==> src/rtl/alu_result_stream.sv <==
// ============================================================================
// Module   : alu_result_stream
// Purpose  : Result capture FIFO for the ALU sweep. Entries are streamed out
//            tagged with the (function, operand) coordinates of their position.
// Revision : 1.0 - initial release
// ============================================================================
`default_nettype none

module alu_result_stream #(
  parameter int DEPTH        = 180,
  parameter int NUM_FUNC     = 18,
  parameter int OPS_PER_FUNC = 10
) (
  input  logic       clk,
  input  logic       reset,
  input  logic       clear,
  input  logic       wr_en,
  input  logic [7:0] wr_o,
  input  logic       wr_zr,
  input  logic       wr_ng,
  output logic       wr_full,
  output logic       overflow,
  output logic [7:0] count,
  output logic       rd_valid,
  input  logic       rd_ready,
  output logic [7:0] rd_o,
  output logic       rd_zr,
  output logic       rd_ng,
  output logic [4:0] rd_func,
  output logic [3:0] rd_opnd,
  output logic       rd_last
);

  localparam int               PTR_W       = $clog2(DEPTH);
  localparam logic [PTR_W-1:0] C_LAST_PTR  = PTR_W'(DEPTH - 1);
  localparam logic [7:0]       C_DEPTH     = 8'(DEPTH);
  localparam logic [4:0]       C_LAST_FUNC = 5'(NUM_FUNC - 1);
  localparam logic [3:0]       C_LAST_OPND = 4'(OPS_PER_FUNC - 1);

  logic [9:0]       r_mem [DEPTH];
  logic [PTR_W-1:0] r_wp;
  logic [PTR_W-1:0] r_rp;
  logic [7:0]       r_count;
  logic [4:0]       r_func;
  logic [3:0]       r_opnd;
  logic             r_ovf;

  logic             w_full;
  logic             w_valid;
  logic             w_accept;
  logic             w_pop;
  logic             w_drop;
  logic [9:0]       w_head;

  assign w_full   = (r_count == C_DEPTH);
  assign w_valid  = (r_count != 8'd0);
  assign w_accept = wr_en && !w_full && !clear;
  assign w_drop   = wr_en &&  w_full && !clear;
  assign w_pop    = w_valid && rd_ready && !clear;
  assign w_head   = r_mem[r_rp];

  // Storage carries no reset; only slots behind valid pointers are ever read.
  always_ff @(posedge clk) begin
    if (w_accept) begin
      r_mem[r_wp] <= {wr_zr, wr_ng, wr_o};
    end
  end

  always_ff @(posedge clk or negedge reset) begin
    if (!reset) begin
      r_wp    <= '0;
      r_rp    <= '0;
      r_count <= 8'd0;
      r_func  <= 5'd0;
      r_opnd  <= 4'd0;
      r_ovf   <= 1'b0;
    end else if (clear) begin
      r_wp    <= '0;
      r_rp    <= '0;
      r_count <= 8'd0;
      r_func  <= 5'd0;
      r_opnd  <= 4'd0;
      r_ovf   <= 1'b0;
    end else begin
      if (w_accept) begin
        r_wp <= (r_wp == C_LAST_PTR) ? '0 : r_wp + PTR_W'(1);
      end
      if (w_drop) begin
        r_ovf <= 1'b1;
      end
      if (w_pop) begin
        r_rp <= (r_rp == C_LAST_PTR) ? '0 : r_rp + PTR_W'(1);
        // Index walks operand-minor, wrapping to (0,0) after the last function.
        if (r_opnd == C_LAST_OPND) begin
          r_opnd <= 4'd0;
          r_func <= (r_func == C_LAST_FUNC) ? 5'd0 : r_func + 5'd1;
        end else begin
          r_opnd <= r_opnd + 4'd1;
        end
      end
      case ({w_accept, w_pop})
        2'b10:   r_count <= r_count + 8'd1;
        2'b01:   r_count <= r_count - 8'd1;
        default: r_count <= r_count;
      endcase
    end
  end

  assign wr_full  = w_full;
  assign overflow = r_ovf;
  assign count    = r_count;
  assign rd_valid = w_valid;
  assign rd_o     = w_valid ? w_head[7:0] : 8'd0;
  assign rd_ng    = w_valid ? w_head[8]   : 1'b0;
  assign rd_zr    = w_valid ? w_head[9]   : 1'b0;
  assign rd_func  = r_func;
  assign rd_opnd  = r_opnd;
  assign rd_last  = w_valid && (r_func == C_LAST_FUNC) && (r_opnd == C_LAST_OPND);

endmodule

`default_nettype wire

==> config.mk <==
export PLATFORM = asap7
export DESIGN_NAME = alu_result_stream
export DESIGN_NICKNAME = d
export VERILOG_FILES = /design/src/rtl/alu_result_stream.sv
export SDC_FILE = /design/constraint.sdc
export NUM_CORES = 2
export LEC_CHECK = 0
export BUFFER_PORTS_ARGS = -buffer_cell BUFx2_ASAP7_75t_R
export CORE_MARGIN = 1
export CORE_UTILIZATION = 60
export CORNER = BC
export CTS_CLUSTER_DIAMETER = 8
export DETAILED_ROUTE_END_ITERATION = 10
export GPL_TIMING_DRIVEN = 0
export PLACE_DENSITY = 0.88
export SYNTH_ARGS = -nofsm -noshare
export SYNTH_HDL_FRONTEND = slang
export SYNTH_SLANG_ARGS = --single-unit
export TNS_END_PERCENT = 10
==> constraint.sdc <==
# times in ps, capacitances in fF
create_clock -name clk -period 480 [get_ports clk]
set_input_delay 96 -clock clk [delete_from_list [all_inputs] [get_ports clk]]
set_output_delay 96 -clock clk [all_outputs]
set_load 1 [all_outputs]
## After elaboration in Yosys (flattened, before gate mapping)

Memories as Yosys holds them, arrays and structs flattened.
Index checks and enable logic that the tools add are counted.

| word-level totals | value |
|---|---|
| memory bits (writable) | 1800 |
| output and inout bits | 31 |
| memories | 1 |
| logic and storage cells | 59 |
| bits in registers | 34 |
| bits of input ports | 15 |

| cells by class | value |
|---|---|
| $add $sub $neg | 6 |
| reductions and logical operators | 17 |
| eq/ne operators | 7 |
| muxes and demuxes | 22 |

Memories:

| memory | depth | bits a word | read ports | clocked after memory_dff | write ports | line | RTL |
|---|---|---|---|---|---|---|---|
| r_mem | 180 | 10 | 1 | 0 | 1 | 40 | `logic [9:0] r_mem [DEPTH];` |

Operator list:

| operator | number |
|---|---|
| 8-bit two-way mux | 8 |
| 8-bit by 1-bit adder with 8-bit output (second input constant) | 3 |
| 8-bit equality test (second input constant) | 3 |
| 5-bit two-way mux | 4 |
| 8-bit case mux with 2 select lines | 1 |
| 4-bit two-way mux | 3 |
| 1-bit logical AND | 8 |
| 2-bit nonzero test | 4 |
| 8-bit nonzero test | 1 |
| 8-bit by 1-bit subtractor with 8-bit output (second input constant) | 1 |
| 1-bit two-way mux | 6 |
| 5-bit by 1-bit adder with 5-bit output (second input constant) | 1 |
| 5-bit equality test (second input constant) | 1 |
| 4-bit by 1-bit adder with 4-bit output (second input constant) | 1 |
| 4-bit equality test (second input constant) | 1 |
| 3-bit nonzero test | 1 |
| 2-bit by 1-bit equality test with 1-bit output (second input constant) | 1 |
| 2-bit equality test (second input constant) | 1 |
| 1-bit zero test | 2 |
| 2-bit AND reduction | 1 |

## Depth between registers and ports, before layout

| logic depth | value |
|---|---|
| word-level depth | 7 |
| mapped depth | 12 |
| gate-level depth less buffers | 9 |

## Worst setup path before layout

No wires, ideal clock.

| timing | value |
|---|---|
| kind | register to output |
| start point | register r_rp[1] |
| end point | output rd_o[0] |
| arrival | 256.1 ps |
| path slack | 127.9 ps |
| stages on the path, launching flop included | 9 |
| required time | 384.0 ps |
| path through | DFFASRHQNx1 BUFx3 BUFx2 BUFx2 OA211x2 OR3x1 AO33x2 OR5x1 OA211x2 |

| on the way | value |
|---|---|
| cells in the longest elaborated chain, start to end | 2 |

Ends and longest elaborated chain:

| item | line | RTL |
|---|---|---|
| from (decl) | 42 | `logic [PTR_W-1:0] r_rp;` |
| from (signal assigned) | 92 | `r_rp <= (r_rp == C_LAST_PTR) ? '0 : r_rp + PTR_W'(1);` |
| memory read 180 x 10 bit | n/a |  |
| 8-bit two-way mux | 113 | `assign rd_o = w_valid ? w_head[7:0] : 8'd0;` |
| to (decl) | 26 | `output logic [7:0] rd_o,` |

No other way between the ends.

## Worst setup path in the final report

| timing | value |
|---|---|
| start point | register r_rp[0] |
| end point | output rd_o[0] |

Same word-level chain as after synthesis.

==> summary.md <==
| Metric | Value |
|---|---|
| P_int | between 0.01 and 0.015 W |
| Worst Path Required | 384 ps |
| Root Buffer Master | BUFx16f |
| GRT overflow | 0 |
| DIE AREA | between 2000 and 2500 um2 |
| Crit path kind | reg -> out |
| Initial Util | about three fifths |
| Hold_buf cts | 0 |
| GRT Total Usage | about a quarter |
| Reg power frac | around 35% |
| Avg Vias per Cell | roughly 9.9 |
| Failing checks | negative setup slack |
| CTS buffer count | 111 |
| DRT iter0 DRCs | ~3,400 |
| TritonCTS clock tree | built |
| Setup TNS | -564.6 ps |
| Largest family of logic cells by synthesized area | compound AO/OA/AOI/OAI gates |
| Reg2reg start | count[0] |
| Vias in the first global route | 85,423 |
| First-pass GRT wire length | approximately 63,000 um |
| Final Power | between 0.015 and 0.02 W |
| Final setup vio count | 10 |
| CP max FO | 7 |
| Synth area leader | DFFHQNx1 |
| Endpoint type of the worst setup path | primary output |
| Unrepaired setup endpoints after global routing | true |
| Final setup skew | approximately 10 ps |
| Share of cells above drive strength 1 | 41.43% |
| Non-filler instance count after layout | 10,429 |
| Skew-Pair Late Insertion Delay | 88 ps |
| XOR/XNOR Fraction of Synth Area | less than 1% |
| Setup crit start kind | register |
| Status | finished, violations left |
| CTS max path bufs | 3 |
| DRC errors left | 0 |
| Placed cell areas | 1271 um2 |
| ANT nets after route | 0 |
| Avg Synthesized Cell Area | around 0.13 um2 |
| Synth Register Bits | 1,834 |
| Tmin final | 542.1 ps |
| Final hold vios | 0 |
| Slew @ Worst Pin | about 180 ps |
| Compound-gate portion of the synthesized area | 25.92% |
| Reg-to-Reg End | r_mem[166][5] |
| Post-synthesis sequential area ratio | between 40% and 50% |
| Top cell type's share of synthesized area | between 40% and 50% |
| Power density cells | 13,010 nW/um2 |
| Placed insts | ~10,000 |
| Switching pwr | between 0.005 and 0.006 W |
| Clk pin slew, worst setup/hold paths | between 15 and 20 ps |
| Clock share of power | 34.4% |
| Final instance area | 1361 um2 |
| Adder and majority gate portion of the synthesized area | less than 1% |
| Yosys warns | 1 |
| Switching part of the total | between 30% and 40% |
| Synth area leaders | DFFHQNx1 (42%), NAND2x1 (14%), OA21x2 (14%), AO21x1 (6.1%), BUFx2 (4.8%) |
| Synth Instances | a little under 10,000 |
| Comb power frac | approximately 31% |
| Most common cell after layout, fill and taps aside | NAND2x1 |
| Slack of the critical path | -62.07 ps |
| WP data arrival | roughly 450 ps |
| Pre-CTS setup slack | between 4 and 5 ps |
| Rel. slew slack | between 40% and 50% |
| Highest-count cells in the layout ignoring fill and taps | NAND2x1 (1,988), DFFHQNx1 (1,800), OA21x2 (1,687), AO21x1 (866), BUFx2 (702) |
| Core area | 2085 um2 |
| Routed WL | about 48,000 um |
| Worst R2R Setup Slack | 146 ps |
| FMAX | ~1800 MHz |
| Clock sink count | about 1,800 |
| Slew Viols, Final | 0 |
| # diodes | 0 |
| Library cells used by synthesis | 43 |
| Max IR drop VDD | approximately 0.0072 V |
| Layout Nets | a little under 10,000 |
| Post-DP HPWL | 33,060 um |
| Die width | 47.73 um |
| Chip Height | 47.73 um |
| Clock H-tree levels | 3 |
| Vias | roughly 100k |
| Static leakage | 1022 nW |
| Worst Reg-to-Reg Cells | 9 |
| Largest net degree at the start of global routing | 35 |
| DRT Pass-1 Iters | 6 |
| Max Cap Viol | 0 |
| Final Cycle Share | 112.9% |
| Hold WC Path Type | in -> async |
| Wire per inst | around 4.6 um |
| Placer Congestion | roughly 0.74 |
| Simple-gate share of the synthesized area | 23.82% |
| Post-Syn Area | roughly 1300 um2 |
| Syn-to-layout area delta | 8.457% |
| # rows | roughly 170 |
| IO buf count | 35 |
| IO Count | 46 |
through the flow:
step	utilization (%)	hold slack [ps]
floorplan	-	36.88
global placement	60.99	38.01
detailed placement	60.99	38.22
CTS	65.01	12.38
global route	65.29	18.56
finish	65.29	20.86
Yosys cell counts, drive strengths merged:
library cell / instances
AOI21: 10
XNOR2: 17
FA: 1
AO221: 25
BUF: 944
AND4: 22
AOI211: 2
AND3: 250
OA22: 4
OR5: 13
DFFASRHQN: 34
TIEHI: 1
AO33: 10
DFFHQN: 1800
NAND2: 1994
AO22: 129
OA21: 1687
OR3: 272
AO32: 28
NOR3: 2
AO21: 871
NOR2: 15
OA211: 348
AND5: 4
AOI22: 4
AND2: 599
OR2: 180
INV: 338
OAI21: 9
OR4: 25
AO31: 2
AO222: 39
power groups by stage:
stage               combinational [W]  clock [W]  sequential (W)
floorplan                     0.00308          0         0.00629
global placement              0.00460          0         0.00631
detailed placement            0.00463          0         0.00631
CTS                           0.00500    0.00599         0.00612
global route                  0.00534    0.00616         0.00612
finish                        0.00549    0.00609         0.00612
per-layer routing:
metal / vias to the layer above / wire length (um) / global-route usage, %
M7: - / 112 / 0.1940
M2: 53526 / 11190 / 44.71
M3: 13848 / 20340 / 44.05
M1: 32849 / - / -
M6: 42 / 449 / 0.2004
M4: 3033 / 11520 / 18.40
M5: 415 / 4685 / 13.63
area by class of cell:
cell class | instances | area (um2)
multi-input combinational | 6562 | 628.0
sequential | 1834 | 537.8
fill | 9217 | 723.5
clock inverter | 72 | 18.53
inverter | 338 | 14.84
clock buffer | 140 | 53.09
buffer | 944 | 87.26
timing repair buffer | 82 | 7.742
tie | 34 | 1.487
tap | 423 | 12.33
timing repair:
item | in CTS | in global routing
pin swaps | 14 | 20
setup buffers | 19 | 22
gates resized for setup | 344 | 79
gates cloned | 2 | 5
endpoints found under the setup margin | 10 | 10
cell families after synthesis:
logic type / Yosys count
compound gates: 3168
xor+xnor: 17
fa+ha+maj: 1
buf+inv: 1282
flops: 1834
other cells: 1
simple gates: 3376
worst max path at each step:
stage            start  cells past startpoint      end
3_3_place_gp   r_rp[0]                     12  rd_o[1]
3_5_place_dp   r_rp[0]                     12  rd_o[1]
4_1_cts        r_rp[0]                     13    rd_zr
2_1_floorplan  r_rp[1]                      8  rd_o[0]
6_report       r_rp[0]                     13  rd_o[0]
5_1_grt        r_rp[0]                     13  rd_o[0]
critical path, cell delays in order, from the launching register on:
cell	delay, ps
DFFASRHQNx1	52
BUFx3	23
BUFx12f	17
BUFx12f	16
BUFx12f	14
BUFx12f	20
BUFx12f	22
AND2x4	18
AO21x1	15
AO222x2	28
OA211x2	29
AOI22x1	26
OA211x2	29
BUFx3	14
flip-flops by register name, indices dropped and copies added, names as in the netlist:
name and cells:
r_wp 8, count 8, rd_func 5, r_rp 8
rd_opnd 4, r_mem 1800, overflow 1
(Power assumes the default switching activity.)
